File: src/rtl/div_sequencer.sv
// Iterative RV32M divide/remainder unit: one shared restoring-division datapath, one quotient bit per cycle.
// Fixed 34-cycle latency from the start edge to the result edge; busy_o holds the pipeline, and new starts are ignored while busy.
module div_sequencer #(
  parameter int DATA_SIZE = 32
) (
  input  logic                 clk,
  input  logic                 rst_n,
  input  logic                 start_i,
  input  logic [2:0]           func_i,
  input  logic [DATA_SIZE-1:0] op_a_i,
  input  logic [DATA_SIZE-1:0] op_b_i,
  input  logic                 flush_i,
  output logic                 busy_o,
  output logic                 valid_o,
  output logic [DATA_SIZE-1:0] result_o
);

  localparam int W = DATA_SIZE;
  localparam logic [5:0] LAST_ITER = 6'(W - 1);

  typedef enum logic [1:0] {IDLE, PREP, ITER, FIN} state_t;

  state_t         state;
  logic [1:0]     func_q;
  logic [W-1:0]   a_q, b_q;
  logic [W-1:0]   divisor, rem, quo;
  logic [W-1:0]   result_q;
  logic           neg_q, neg_r;
  logic           valid_q;
  logic [5:0]     cnt;

  logic           signed_op;
  logic [W-1:0]   a_mag, b_mag;
  logic [W:0]     rem_sh;
  logic [W+1:0]   trial;
  logic           trial_ok;
  logic [W-1:0]   quo_fix, rem_fix;
  logic           div_zero, ovf;
  logic [W-1:0]   fin_res;

  // funct3 4 and 6 are the signed variants; func_q holds funct3[1:0]
  assign signed_op = ~func_q[0];

  always_comb begin
    a_mag    = (signed_op && a_q[W-1]) ? -a_q : a_q;
    b_mag    = (signed_op && b_q[W-1]) ? -b_q : b_q;
    rem_sh   = {rem, quo[W-1]};
    trial    = {1'b0, rem_sh} - {2'b00, divisor};
    trial_ok = ~trial[W+1];
    quo_fix  = neg_q ? -quo : quo;
    rem_fix  = neg_r ? -rem : rem;
    div_zero = (b_q == '0);
    ovf      = signed_op && (a_q == {1'b1, {(W-1){1'b0}}}) && (b_q == '1);
    // Special cases only override the final selection, so latency never changes
    if (div_zero)
      fin_res = func_q[1] ? a_q : '1;
    else if (ovf)
      fin_res = func_q[1] ? '0 : a_q;
    else
      fin_res = func_q[1] ? rem_fix : quo_fix;
  end

  always_ff @(posedge clk or negedge rst_n) begin
    if (!rst_n) begin
      state    <= IDLE;
      func_q   <= '0;
      a_q      <= '0;
      b_q      <= '0;
      divisor  <= '0;
      rem      <= '0;
      quo      <= '0;
      result_q <= '0;
      neg_q    <= 1'b0;
      neg_r    <= 1'b0;
      valid_q  <= 1'b0;
      cnt      <= '0;
    end else if (flush_i) begin
      state   <= IDLE;
      cnt     <= '0;
      valid_q <= 1'b0;
    end else begin
      valid_q <= 1'b0;
      case (state)
        IDLE: begin
          if (start_i && func_i[2]) begin
            func_q <= func_i[1:0];
            a_q    <= op_a_i;
            b_q    <= op_b_i;
            state  <= PREP;
          end
        end
        PREP: begin
          divisor <= b_mag;
          quo     <= a_mag;
          rem     <= '0;
          cnt     <= '0;
          neg_q   <= signed_op & (a_q[W-1] ^ b_q[W-1]);
          neg_r   <= signed_op & a_q[W-1];
          state   <= ITER;
        end
        ITER: begin
          rem <= trial_ok ? trial[W-1:0] : rem_sh[W-1:0];
          quo <= {quo[W-2:0], trial_ok};
          cnt <= cnt + 6'd1;
          if (cnt == LAST_ITER)
            state <= FIN;
        end
        FIN: begin
          result_q <= fin_res;
          valid_q  <= 1'b1;
          state    <= IDLE;
        end
        default: state <= IDLE;
      endcase
    end
  end

  assign busy_o   = (state != IDLE);
  assign valid_o  = valid_q;
  assign result_o = result_q;

endmodule

File: config.mk
export PLATFORM = asap7
export DESIGN_NAME = div_sequencer
export DESIGN_NICKNAME = d
export VERILOG_FILES = /design/src/rtl/div_sequencer.sv
export SDC_FILE = /design/constraint.sdc
export NUM_CORES = 1
export LEC_CHECK = 0
export BUFFER_PORTS_ARGS = -buffer_cell BUFx2_ASAP7_75t_R
export CORE_MARGIN = 1
export CORE_UTILIZATION = 62
export CORNER = BC
export CTS_CLUSTER_SIZE = 30
export DETAILED_ROUTE_END_ITERATION = 16
export PLACE_DENSITY = 0.8
export SLEW_MARGIN = 20
export SYNTH_ARGS = -nofsm -noshare
export SYNTH_HDL_FRONTEND = slang
export SYNTH_SLANG_ARGS = --single-unit
File: constraint.sdc
# times in ps, capacitances in fF
create_clock -name clk -period 390 [get_ports clk]
set_input_delay 39 -clock clk [delete_from_list [all_inputs] [get_ports clk]]
set_output_delay 39 -clock clk [all_outputs]
set_load 1 [all_outputs]
**Word-level counts from Yosys, hierarchy flattened**

Index checks and enable logic that the tools add are counted.

- Output and inout port bits: 34
- Input bits: 71
- Logic and storage cells: 67
- Register bits: 205

- Multiplexer cells: 20
- Reductions and logical operators: 15
- $add $sub $neg: 6
- Equal/unequal tests: 8
- Bitwise operators: 6

Operators with widths:

| operator | count |
|---|---|
| 32-bit 2-to-1 mux | 10 |
| 32-bit negation | 4 |
| 32-bit case mux with 2 select lines | 2 |
| 32-bit == test (second input constant) | 2 |
| 33-bit by 32-bit subtractor with 34-bit output | 1 |
| 32-bit logical NOT | 1 |
| 6-bit case mux with 2 select lines | 1 |
| 2-bit case mux with 4 select lines | 1 |
| 2-bit AND reduction | 4 |
| 6-bit by 1-bit adder with 6-bit output (second input constant) | 1 |
| 6-bit by 5-bit == test with 1-bit output (second input constant) | 1 |
| 2-bit 2-to-1 mux | 3 |
| 6-bit 2-to-1 mux | 1 |
| 3-bit inequality test (second input constant) | 2 |
| 1-bit logical AND | 5 |
| 2-bit == test (second input constant) | 2 |
| 2-bit nonzero test | 2 |
| 1-bit NOT | 3 |
| 3-bit AND reduction | 1 |
| 3-bit nonzero test | 1 |
| 1-bit bitwise AND | 2 |
| 2-bit by 1-bit == test with 1-bit output (second input constant) | 1 |
| 2-bit logical NOT | 1 |
| 1-bit 2-to-1 mux | 2 |
| 1-bit XOR | 1 |

**Longest topological paths before layout**

Gate-level depths: netlist of the first run.

- Depth in word-level cells: 5
- Depth in mapped cells: 13
- Mapped depth without buffers: 13

**Least setup slack after synthesis of the first run**

Ideal clock, no wire load.

- Path kind: register -> register
- From: reg rem[0]
- To: reg rem[28]
- Slack: 83.3 ps
- Path buffers: 1
- Data required time: 384.2 ps
- Period minus slack after synthesis: 306.7 ps
- Cell stages (with the launch flop): 14
- Library setup time: 5.8 ps
- Arrival: 300.9 ps
- Cell sequence: DFFASRHQNx1 BUFx3 INVx1 FAx1 INVx1 MAJx2 AO211x2 AND4x2 OA211x2 OR5x1 OA211x2 XNOR2x1 OR3x1 AO32x1

- Cells in the longest elaborated chain, start to end: 3

Ends and longest elaborated chain:

| item | line | RTL |
|---|---|---|
| start, declared | 26 | `logic [W-1:0] divisor, rem, quo;` |
| start signal, assigned | 102 | `rem <= trial_ok ? trial[W-1:0] : rem_sh[W-1:0];` |
| 33-bit by 32-bit subtractor with 34-bit output | 48 | `trial = {1'b0, rem_sh} - {2'b00, divisor};` |
| 32-bit 2-to-1 mux | 102 |  |
| 32-bit case mux with 2 select lines | 83 | `case (state)` |

No other way between the ends.
A chain may end at the register's enable or synchronous reset.

**Worst setup path after layout of the first run**

- From: reg b_q[1]
- To: reg result_q[4] (netlist: result_o[4])

- Cells in the longest elaborated chain, start to end: 4
- Elaborated cells on any way between the ends: 5
- Those cells by class: eq/ne (1); mux (2); reduce/logical (2)

Ends and longest elaborated chain:

| item | line | RTL |
|---|---|---|
| start, declared | 25 | `logic [W-1:0] a_q, b_q;` |
| start signal, assigned | 88 | `b_q <= op_b_i;` |
| 32-bit == test | 53 | `ovf = signed_op && (a_q == {1'b1, {(W-1){1'b0}}}) && (b_q == '1);` |
| 1-bit logical AND | 53 |  |
| 32-bit 2-to-1 mux | 57 | `else if (ovf)` |
| 32-bit 2-to-1 mux * | 55 | `if (div_zero)` |
| end signal, assigned | 109 | `result_q <= fin_res;` |
| end, declared | 27 | `logic [W-1:0] result_q;` |

Every way passes the cells marked *; elsewhere a longest branch is shown, timed or not.

==> results.py, run 1 <==
metrics = {
    "timing": {
        "final_max_slew_viol_count": 0,
        "max_freq_mhz": 2853,
        "clock_skew_ps": 7.683,
        "period_share": 0.8988,
        "worstMarginPinSlew_ps": 177.7,
        "fin_tns_setup_ps": 0,
        "rsz0062_at_grt": "false",
        "slew_headroom": 0.4448,
        "setup_violations": 0,
        "period_needed_ps": 350.5,
        "hold_violations": 0,
    },
    "hold_path": {
        "hold-path-cell-count": 4,
        "hold_class": "in2reg",
    },
    "critical_path": {
        "cp_slowest_cell": "DFFASRHQNx1",
        "cp_slowest_stage_delay_ps": 59,
        "cp_top_family": "simple AND/OR/NAND/NOR gates",
        "path_cells": "AND4x1 > AND3x1 > AND3x2 > AND2x2 > AND3x1 > AND2x2 > AO21x1 > AOI22x1 > OA211x2 > AOI21x1",
        "crit_fanout": 17,
        "r2r_cells": 10,
        "cp.arrival_ps": 409,
        "crit_path_start_kind": "flop",
        "required_ps": 448,
        "cp.depth": 10,
        "crit_buf_inv": 0,
        "critPathKind": "reg2reg",
        "critPathCaptureType": "flop",
    },
    "floorplan": {
        "core_area_um2": 362.3,
        "dieArea_um2": 450.6,
        "fp.dieW_um": 21.23,
        "start_util": 0.6327,
        "die_y_um": 21.23,
        "rows": 70,
        "num_io_pins": 105,
    },
    "clocking": {
        "htree_levels": 1,
        "clkTransAtPathRegs_ps": 14,
        "clockRootBuffer": "BUFx4",
        "cts_made_buffers": 25,
        "cts_resized": 0,
        "tritoncts": "built",
        "clk_latency_ps": 76,
        "clock-sinks": 205,
        "clockBufferDepth": 3,
        "postCtsSetupBuffers": 0,
    },
    "outcome": {
        "outcome": "finished, final reports clean",
    },
    "placed_design": {
        "io_buffers": 104,
        "place_hpwl_um": 4202,
        "gp_congestion": 0.6681,
    },
    "global_routing": {
        "grt_use_m4": 0.05019,
        "grt_overflow": 0,
        "grt_pass1_vias": 16630,
        "gr-usage-m3": 0.3116,
        "grt-busiest-layer": "M2",
        "gr-usage-m2": 0.3766,
        "grt_pass1_wl_um": 9154,
        "track_usage": 0.1566,
        "grt_max_degree": 88,
    },
    "power_and_ir_drop": {
        "p_seq_frac": 0.332,
        "finalPower_mw": 3.950,
        "p_clk_frac": 0.177,
        "p_leak_nw": 156.4,
        "p_switching_mw": 1.484,
        "p_per_area_nw_per_um2": 14850,
        "cellInternalPower_mw": 2.466,
        "ir_worst_vdd_mv": 5.138,
        "power_frac_comb": 0.491,
        "swShare": 0.3757,
    },
    "logic_synthesis": {
        "synth_area_leaders": "DFFASRHQNx1, AO21x1, XNOR2x2",
        "yosysUniqueCellTypes": 49,
        "avgSynthCellArea_um2": 0.1345,
        "async_flop_share": 1.000,
        "ys_ff_latch": 205,
        "synth_top_flop_cell": "DFFASRHQNx1",
        "synth_cells": 1704,
        "yosys.area.top_type_share": 0.3390,
        "synth_warnings": 1,
        "yosysSeqAreaShare": 0.3390,
        "synth_common_cells": "AO21x1, DFFASRHQNx1, XNOR2x2",
        "synth_area_um2": 229.2,
        "yosysMostFrequentCell": "AO21x1",
        "synth_top_area_cell": "DFFASRHQNx1",
    },
    "final_layout": {
        "nets": 2233,
        "diodes": 0,
        "area_growth_syn_to_layout_pct": 15.99,
        "drive_gt1_frac": 0.3819,
    },
    "routing": {
        "routed_wl_um": 6027,
        "post-route-drc-count": 0,
        "drtPass1Iterations": 4,
        "antenna_left": 0,
        "vias": 19030,
        "viasPerCell": 8.215,
        "drt_iter0_markers": 657,
        "routedWlPerCell_um": 2.602,
    },
    "job": {
        "maxCapViolCount": 0,
    },
}
## per-layer routing
| metal | share of wire | vias to the layer above | wire [um] |
|---|---|---|---|
| M1 | - | 6705 | - |
| M2 | 0.32 | 10260 | 1950 |
| M3 | 0.48 | 1906 | 2900 |
| M4 | 0.17 | 149 | 1007 |
| M5 | 0.027 | 4 | 163 |
| M6 | 0.00066 | 0 | 4 |
| M7 | 0 | - | 0 |
## worst paths after layout
check / from / end / slack (ps)
setup / recovery: b_q[1]$_DFFE_PN0P_ / result_o[4]$_DFFE_PN0P_ / 39
hold / removal: op_a_i[0] / a_q[0]$_DFFE_PN0P_ / 5
setup reg to reg: b_q[1]$_DFFE_PN0P_ / result_o[4]$_DFFE_PN0P_ / 39
hold reg to reg: result_o[19]$_DFFE_PN0P_ / result_o[19]$_DFFE_PN0P_ / 39
max in group asynchronous: rst_n / rem[19]$_DFFE_PN0P_ / 270
min in group asynchronous: rst_n / a_q[11]$_DFFE_PN0P_ / 6
## timing repair
item / in CTS / in global routing
setup endpoints to repair: 0 / 0
hold buffers: 201 / 1
endpoints found under the hold margin: 102 / 29
## layout by cell type (no fill, tap or decap), types with 14 or more instances in the layout
cell	n
OR2x2	21
OA21x2	59
XNOR2x2	115
DFFASRHQNx1	205
AND4x1	28
NOR2x1	96
BUFx2	311
AO32x1	40
OR3x1	62
BUFx8	26
NAND2x1	58
NAND3x1	21
OAI21x1	37
XOR2x2	50
AND3x1	87
AO221x1	18
AO21x1	279
BUFx3	28
AND5x1	14
TIEHIx1	205
AND2x2	113
AOI21x1	31
INVx1	112
AO22x1	21
OA211x2	53
## power groups by stage
stage | clock network [mW] | registers, mW | logic (mW)
2_1_floorplan | 0 | 1.16 | 1.73
3_3_place_gp | 0 | 1.31 | 1.80
3_5_place_dp | 0 | 1.31 | 1.82
4_1_cts | 0.695 | 1.30 | 1.91
5_1_grt | 0.722 | 1.32 | 2.00
6_report | 0.698 | 1.31 | 1.94
## logic make-up (layout without fill, tap and decap cells)
| family | count (synthesis) | after routing | share of synthesized area |
|---|---|---|---|
| AO/OA/AOI/OAI | 565 | 565 | 0.2607 |
| XOR/XNOR | 168 | 168 | 0.1177 |
| adder cells (fa/ha/maj) | 10 | 10 | 0.006042 |
| buffers and inverters | 230 | 498 | 0.06112 |
| flip-flops | 205 | 205 | 0.3390 |
| other | 1 | 205 | 0.0001908 |
| AND/OR/NAND/NOR | 525 | 525 | 0.2152 |
## worst reg2reg max path, stage by stage, from the launching register on
cell,delay [ps]
DFFASRHQNx1,59
AND4x1,34
AND3x1,28
AND3x2,28
AND2x2,23
AND3x1,46
AND2x2,45
AO21x1,20
AOI22x1,8
OA211x2,32
AOI21x1,10
## sequential cells by signal, summed over array words and instances (netlist names)
name      flops
neg_r         1
state         2
rem          32
divisor      32
a_q          32
cnt           6
neg_q         1
b_q          32
valid_o       1
func_q        2
quo          32
result_o     32
## final cells by class
cell class / count / area [um^2]
inverters: 114 / 5.045
flip-flops and latches: 205 / 77.71
repair buffers: 342 / 26.13
clock inverters: 4 / 0.3208
fillers: 1702 / 96.42
well taps: 140 / 4.082
clock buffers: 38 / 5.992
tie cells: 205 / 8.967
multi-input cells: 1268 / 137.7
## per-stage QoR
| step | util | std cells | instance area (um^2) | hold WS [ps] | setup slack [ps] |
|---|---|---|---|---|---|
| after global placement | 0.6749 | 2071 | 244.5 | 38.21 | 53.55 |
| final | 0.7339 | 2316 | 265.9 | 4.718 | 39.47 |
| after CTS | 0.7328 | 2314 | 265.5 | 0.01606 | 45.50 |
| after floorplan | - | 1908 | 238.2 | 22.10 | 83.30 |
| after detailed placement | 0.6749 | 2071 | 244.5 | 38.42 | 48.03 |
| after global routing | 0.7339 | 2316 | 265.9 | 0.8354 | 32.08 |
Power figures use the tool's default switching activity.
==> run 2: changes to the inputs <==
--- a/config.mk
+++ b/config.mk
@@ -6,12 +6,14 @@
 export NUM_CORES = 1
 export LEC_CHECK = 0
 export BUFFER_PORTS_ARGS = -buffer_cell BUFx2_ASAP7_75t_R
+export CORE_ASPECT_RATIO = 0.75
 export CORE_MARGIN = 1
 export CORE_UTILIZATION = 62
 export CORNER = BC
 export CTS_CLUSTER_SIZE = 30
 export DETAILED_ROUTE_END_ITERATION = 16
 export PLACE_DENSITY = 0.8
+export REMOVE_ABC_BUFFERS = 1
 export SLEW_MARGIN = 20
 export SYNTH_ARGS = -nofsm -noshare
 export SYNTH_HDL_FRONTEND = slang
==> results.py, run 2 (synthesis gave the netlist of run 1 again) <==
metrics = {
    "outcome": {
        "outcome": "finished, final reports clean",
    },
    "routing": {
        "post-route-drc-count": 0,
        "vias": 18330,
        "antenna_left": 0,
        "routedWlPerCell_um": 2.536,
        "routed_wl_um": 5592,
        "drtPass1Iterations": 4,
        "viasPerCell": 8.311,
        "drt_iter0_markers": 464,
    },
    "final_layout": {
        "final_cell_mix": "AO21x1, BUFx2, DFFASRHQNx1, TIEHIx1, XNOR2x2",
        "layout_commonest_cell": "AO21x1",
        "fin_util": 0.7095,
        "nets": 2148,
        "final_cells": 2205,
        "diodes": 0,
        "area_growth_syn_to_layout_pct": 12.85,
        "drive_gt1_frac": 0.3543,
    },
    "floorplan": {
        "rows": 61,
        "dieArea_um2": 451.4,
        "start_util": 0.6287,
        "fp.dieW_um": 24.20,
        "die_y_um": 18.65,
        "num_io_pins": 105,
        "core_area_um2": 364.6,
    },
    "timing": {
        "worstMarginPinSlew_ps": 154.9,
        "clock_skew_ps": 7.576,
        "slew_headroom": 0.5160,
        "rsz0062_at_grt": "false",
        "hold_violations": 0,
        "fin_hold_ws_ps": 3.320,
        "final_max_slew_viol_count": 0,
        "max_freq_mhz": 2849,
        "setup_ws_ps": 38.95,
        "period_share": 0.9001,
        "period_needed_ps": 351.1,
        "setup_violations": 0,
    },
    "clocking": {
        "clockBufferDepth": 3,
        "postCtsSetupBuffers": 0,
        "htree_levels": 1,
        "clk_latency_ps": 65,
        "cts_made_buffers": 13,
        "clock-sinks": 205,
        "clkTransAtPathRegs_ps": 14,
        "clockRootBuffer": "BUFx8",
        "tritoncts": "built",
    },
    "job": {
        "maxCapViolCount": 0,
    },
    "placed_design": {
        "io_buffers": 104,
        "dp.cells": 2049,
        "dp_slack_ps": 50.71,
        "gp_congestion": 0.6482,
        "place_hpwl_um": 4062,
    },
    "global_routing": {
        "grt_max_degree": 97,
        "track_usage": 0.1478,
        "grt_overflow": 0,
        "grt_pass1_wl_um": 8593,
        "grt_pass1_vias": 16000,
    },
    "critical_path": {
        "crit_path_start_kind": "flop",
        "required_ps": 441,
        "path_cells": "INVx3 > OA211x2 > AO21x1 > OR4x1 > OA21x2 > AO21x1 > AO21x2 > BUFx3 > AND2x2 > XNOR2x2 > AO32x1",
        "cp_slowest_stage_delay_ps": 68,
        "cp.arrival_ps": 402,
        "critPathCaptureType": "flop",
        "r2r_setup_slack_ps": 39,
        "crit_fanout": 25,
        "critPathKind": "reg2reg",
        "cp_slowest_cell": "DFFASRHQNx1",
        "crit_buf_inv": 2,
        "cp_top_family": "compound AO/OA/AOI/OAI gates",
        "crit_path_frequent_cell": "AO21x1",
    },
    "power_and_ir_drop": {
        "p_per_area_nw_per_um2": 14610,
        "ir_worst_vdd_mv": 5.741,
        "p_leak_nw": 152.2,
        "finalPower_mw": 3.780,
    },
    "hold_path": {
        "hold_class": "in2reg",
    },
}
-- run 2: worst min-delay path, stage by stage --
cell	delay, ps
BUFx2	11
BUFx2	12
AO21x1	14
-- run 2: metal layers --
layer,wire [um],track usage,share of wire,vias to the layer above
M1,-,-,-,6527
M2,1909,0.3706,0.34,9960
M3,2603,0.2872,0.47,1701
M4,960,0.04658,0.17,136
M5,119,0.02147,0.021,2
M6,0,0,0,0
M7,0,0,0,-
-- run 2: area by class of cell --
class                   instances  area [um^2]
tie cells                     205        8.967
clock buffers                  15        4.039
clock inverters                 7       0.8602
fillers                      1844        105.9
flip-flops and latches        205        77.71
multi-input cells            1268        137.7
repair buffers                269        20.88
well taps                     122        3.558
inverters                     114        5.045
-- run 2: final timing paths --
kind | start | endpoint | cells past startpoint
worst max-delay path | rem[11]$_DFFE_PN0P_ | rem[21]$_DFFE_PN0P_ | 11
worst min-delay path | op_a_i[29] | a_q[29]$_DFFE_PN0P_ | 3
worst max register to register | rem[11]$_DFFE_PN0P_ | rem[21]$_DFFE_PN0P_ | 11
worst min register to register | result_o[11]$_DFFE_PN0P_ | result_o[11]$_DFFE_PN0P_ | 1
max in group asynchronous | rst_n | divisor[5]$_DFFE_PN0P_ | 5
min in group asynchronous | rst_n | result_o[19]$_DFFE_PN0P_ | 3
-- run 2: per-stage QoR --
stage	cell area (um^2)	TNS, ps
6_report	258.7	0
5_1_grt	258.7	0
4_1_cts	258.0	0
3_5_place_dp	243.5	0
3_3_place_gp	243.5	0
2_1_floorplan	229.2	-9591
-- run 2: where the power goes --
| group | leakage (nW) | switching (mW) | internal, mW | total, mW |
|---|---|---|---|---|
| sequential | 23.0 | 0.383 | 0.928 | 1.31 |
| clock | 4.54 | 0.310 | 0.303 | 0.613 |
| combinational | 125 | 0.759 | 1.10 | 1.86 |
-- run 2: repair_timing --
action,CTS,global route
endpoints found under the hold margin,66,14
hold buffers,131,1
gates resized for setup,0,0
==> run 3: changes to the inputs <==
--- a/config.mk
+++ b/config.mk
@@ -5,6 +5,7 @@
 export SDC_FILE = /design/constraint.sdc
 export NUM_CORES = 1
 export LEC_CHECK = 0
+export ABC_AREA = 1
 export BUFFER_PORTS_ARGS = -buffer_cell BUFx2_ASAP7_75t_R
 export CORE_ASPECT_RATIO = 0.75
 export CORE_MARGIN = 1
==> results.py, run 3 <==
metrics = {
    "outcome": {
        "outcome": "finished, final reports clean",
    },
    "timing": {
        "final_max_slew_viol_count": 0,
        "worstMarginPinSlew_ps": 193.4,
        "slew_headroom": 0.3955,
        "setup_ws_ps": 44.16,
        "rsz0062_at_grt": "false",
        "fin_tns_setup_ps": 0,
        "clock_skew_ps": 7.918,
        "max_freq_mhz": 2892,
        "fin_hold_ws_ps": 3.113,
        "period_needed_ps": 345.8,
        "setup_violations": 0,
        "period_share": 0.8868,
        "hold_violations": 0,
    },
    "placed_design": {
        "place_hpwl_um": 4706,
        "dp.cells": 2488,
        "gp_congestion": 0.6417,
        "dpl_cell_area_um2": 275.8,
        "io_buffers": 104,
        "dp_slack_ps": 84.41,
    },
    "logic_synthesis": {
        "synth_top_flop_cell": "DFFASRHQNx1",
        "synth_cells": 2141,
        "async_flop_share": 1.000,
        "synth_common_cells": "NOR2x1, AO21x1, INVx1",
        "synth_warnings": 1,
        "yosysUniqueCellTypes": 42,
        "synth_area_leaders": "DFFASRHQNx1, NOR2x1, AO21x1",
        "synth_top_area_cell": "DFFASRHQNx1",
        "ys_ff_latch": 205,
        "yosysSeqAreaShare": 0.2962,
        "avgSynthCellArea_um2": 0.1225,
        "synth_area_um2": 262.3,
        "yosysMostFrequentCell": "NOR2x1",
        "yosys.area.top_type_share": 0.2962,
    },
    "critical_path": {
        "critPathKind": "reg2reg",
        "crit_path_start_kind": "flop",
        "crit_fanout": 57,
        "critPathLaunch": "state[0]$_DFFE_PN0P_",
        "r2r_start": "state[0]$_DFFE_PN0P_",
        "critPathCaptureType": "flop",
        "required_ps": 436,
        "r2r_cells": 7,
        "cp.arrival_ps": 392,
    },
    "final_layout": {
        "fillers": 2192,
        "nets": 2574,
        "layout_commonest_cell": "NOR2x1",
        "drive_gt1_frac": 0.2381,
        "diodes": 0,
        "finalInstanceArea_um2": 290.0,
        "area_growth_syn_to_layout_pct": 10.53,
        "final_cell_mix": "NOR2x1, AO21x1, INVx1",
        "fin_util": 0.6970,
        "final_cells": 2637,
    },
    "power_and_ir_drop": {
        "p_per_area_nw_per_um2": 14870,
        "p_leak_nw": 161.0,
        "finalPower_mw": 4.311,
        "ir_worst_vdd_mv": 5.280,
    },
    "floorplan": {
        "num_io_pins": 105,
        "fp.dieW_um": 25.75,
        "die_y_um": 19.81,
        "core_area_um2": 416.0,
        "rows": 65,
        "dieArea_um2": 510.3,
        "start_util": 0.6306,
    },
    "hold_path": {
        "hold-path-cell-count": 3,
        "hold_class": "in2reg",
        "hold_path_startpoint": "func_i[1]",
    },
    "routing": {
        "wl_m4_um": 909,
        "drtPass1Iterations": 4,
        "wl_m2_um": 2262,
        "routed_wl_um": 6248,
        "vias": 20160,
        "drt_iter0_markers": 519,
        "post-route-drc-count": 0,
        "antenna_left": 0,
        "wl_m3_um": 2956,
        "viasPerCell": 7.644,
        "routedWlPerCell_um": 2.369,
    },
    "clocking": {
        "clockRootBuffer": "BUFx8",
        "postCtsSetupBuffers": 0,
        "clkTransAtPathRegs_ps": 15,
        "cts_made_buffers": 13,
        "clock-sinks": 205,
        "clockBufferDepth": 3,
        "htree_levels": 1,
        "clk_latency_ps": 65,
        "tritoncts": "built",
    },
    "global_routing": {
        "gr-usage-m2": 0.3734,
        "grt_max_degree": 63,
        "track_usage": 0.1452,
        "grt-busiest-layer": "M2",
        "grt_overflow": 0,
        "gr-usage-m3": 0.2852,
        "grt_pass1_wl_um": 9560,
        "grt_use_m4": 0.03292,
        "grt_pass1_vias": 17910,
    },
    "job": {
        "maxCapViolCount": 0,
    },
}
==> run 3: cell types whose count changed in the layout (fill, tap and decap cells not counted), sizes merged, moves of 49 or more <==
cell	change
OAI21	+147
INV	+137
OR3	-58
NOR2	+174
AOI21	+146
XNOR2	-80
NAND2	+172
OA211	-49
==> run 3: cell type report <==
cell class / count / area (um^2) / area share
timing repair buffer: 264 / 20.14 / 0.06944
tap: 130 / 3.791 / 0.01307
clock inverter: 2 / 0.3937 / 0.001358
inverter: 256 / 11.33 / 0.03907
multi-input combinational: 1557 / 163.3 / 0.5631
sequential: 205 / 77.71 / 0.2680
clock buffer: 18 / 4.359 / 0.01503
tie: 205 / 8.967 / 0.03092
==> run 3: kinds of logic after synthesis <==
logic type	share of synthesized area
adders and majority gates	0.002779
other	0.0001667
xor gates and xnor gates	0.05958
DFF	0.2962
and+or+nand+nor	0.2723
AOI/OAI and AO/OA	0.2866
buffers and inverters	0.08237
==> run 3: report_power, final <==
part           switching (mW)  internal, mW  total [mW]
Combinational            1.34          1.09        2.43
Sequential              0.334         0.938        1.27
Clock                   0.293         0.311       0.604
==> run 3: repair_timing <==
action	in CTS	in global routing
endpoints found under the setup margin	0	0
hold endpoints to repair	97	30
resized for setup	0	0
hold buffers	105	24
==> run 3: critical path: stages (launching register included) <==
cell and delay (ps):
DFFASRHQNx1 56, INVx1 18, NAND2x1 16, NOR2x2 13, BUFx3 49, INVx1 85, AND2x2 38, AOI21x1 9
==> run 3: final timing paths <==
kind	slack, ps	to
worst max-delay path	44	divisor[28]$_DFFE_PN0P_
worst min-delay path	3	func_q[1]$_DFFE_PN0P_
worst max register to register	44	divisor[28]$_DFFE_PN0P_
worst min register to register	39	result_o[0]$_DFFE_PN0P_
max in group asynchronous	278	rem[12]$_DFFE_PN0P_
min in group asynchronous	6	quo[24]$_DFFE_PN0P_
==> run 3: per-layer routing <==
metal,part of all wire,up-vias
M1,-,7468
M2,0.36,11020
M3,0.47,1554
M4,0.15,117
M5,0.019,0
M6,0,0
M7,0,-
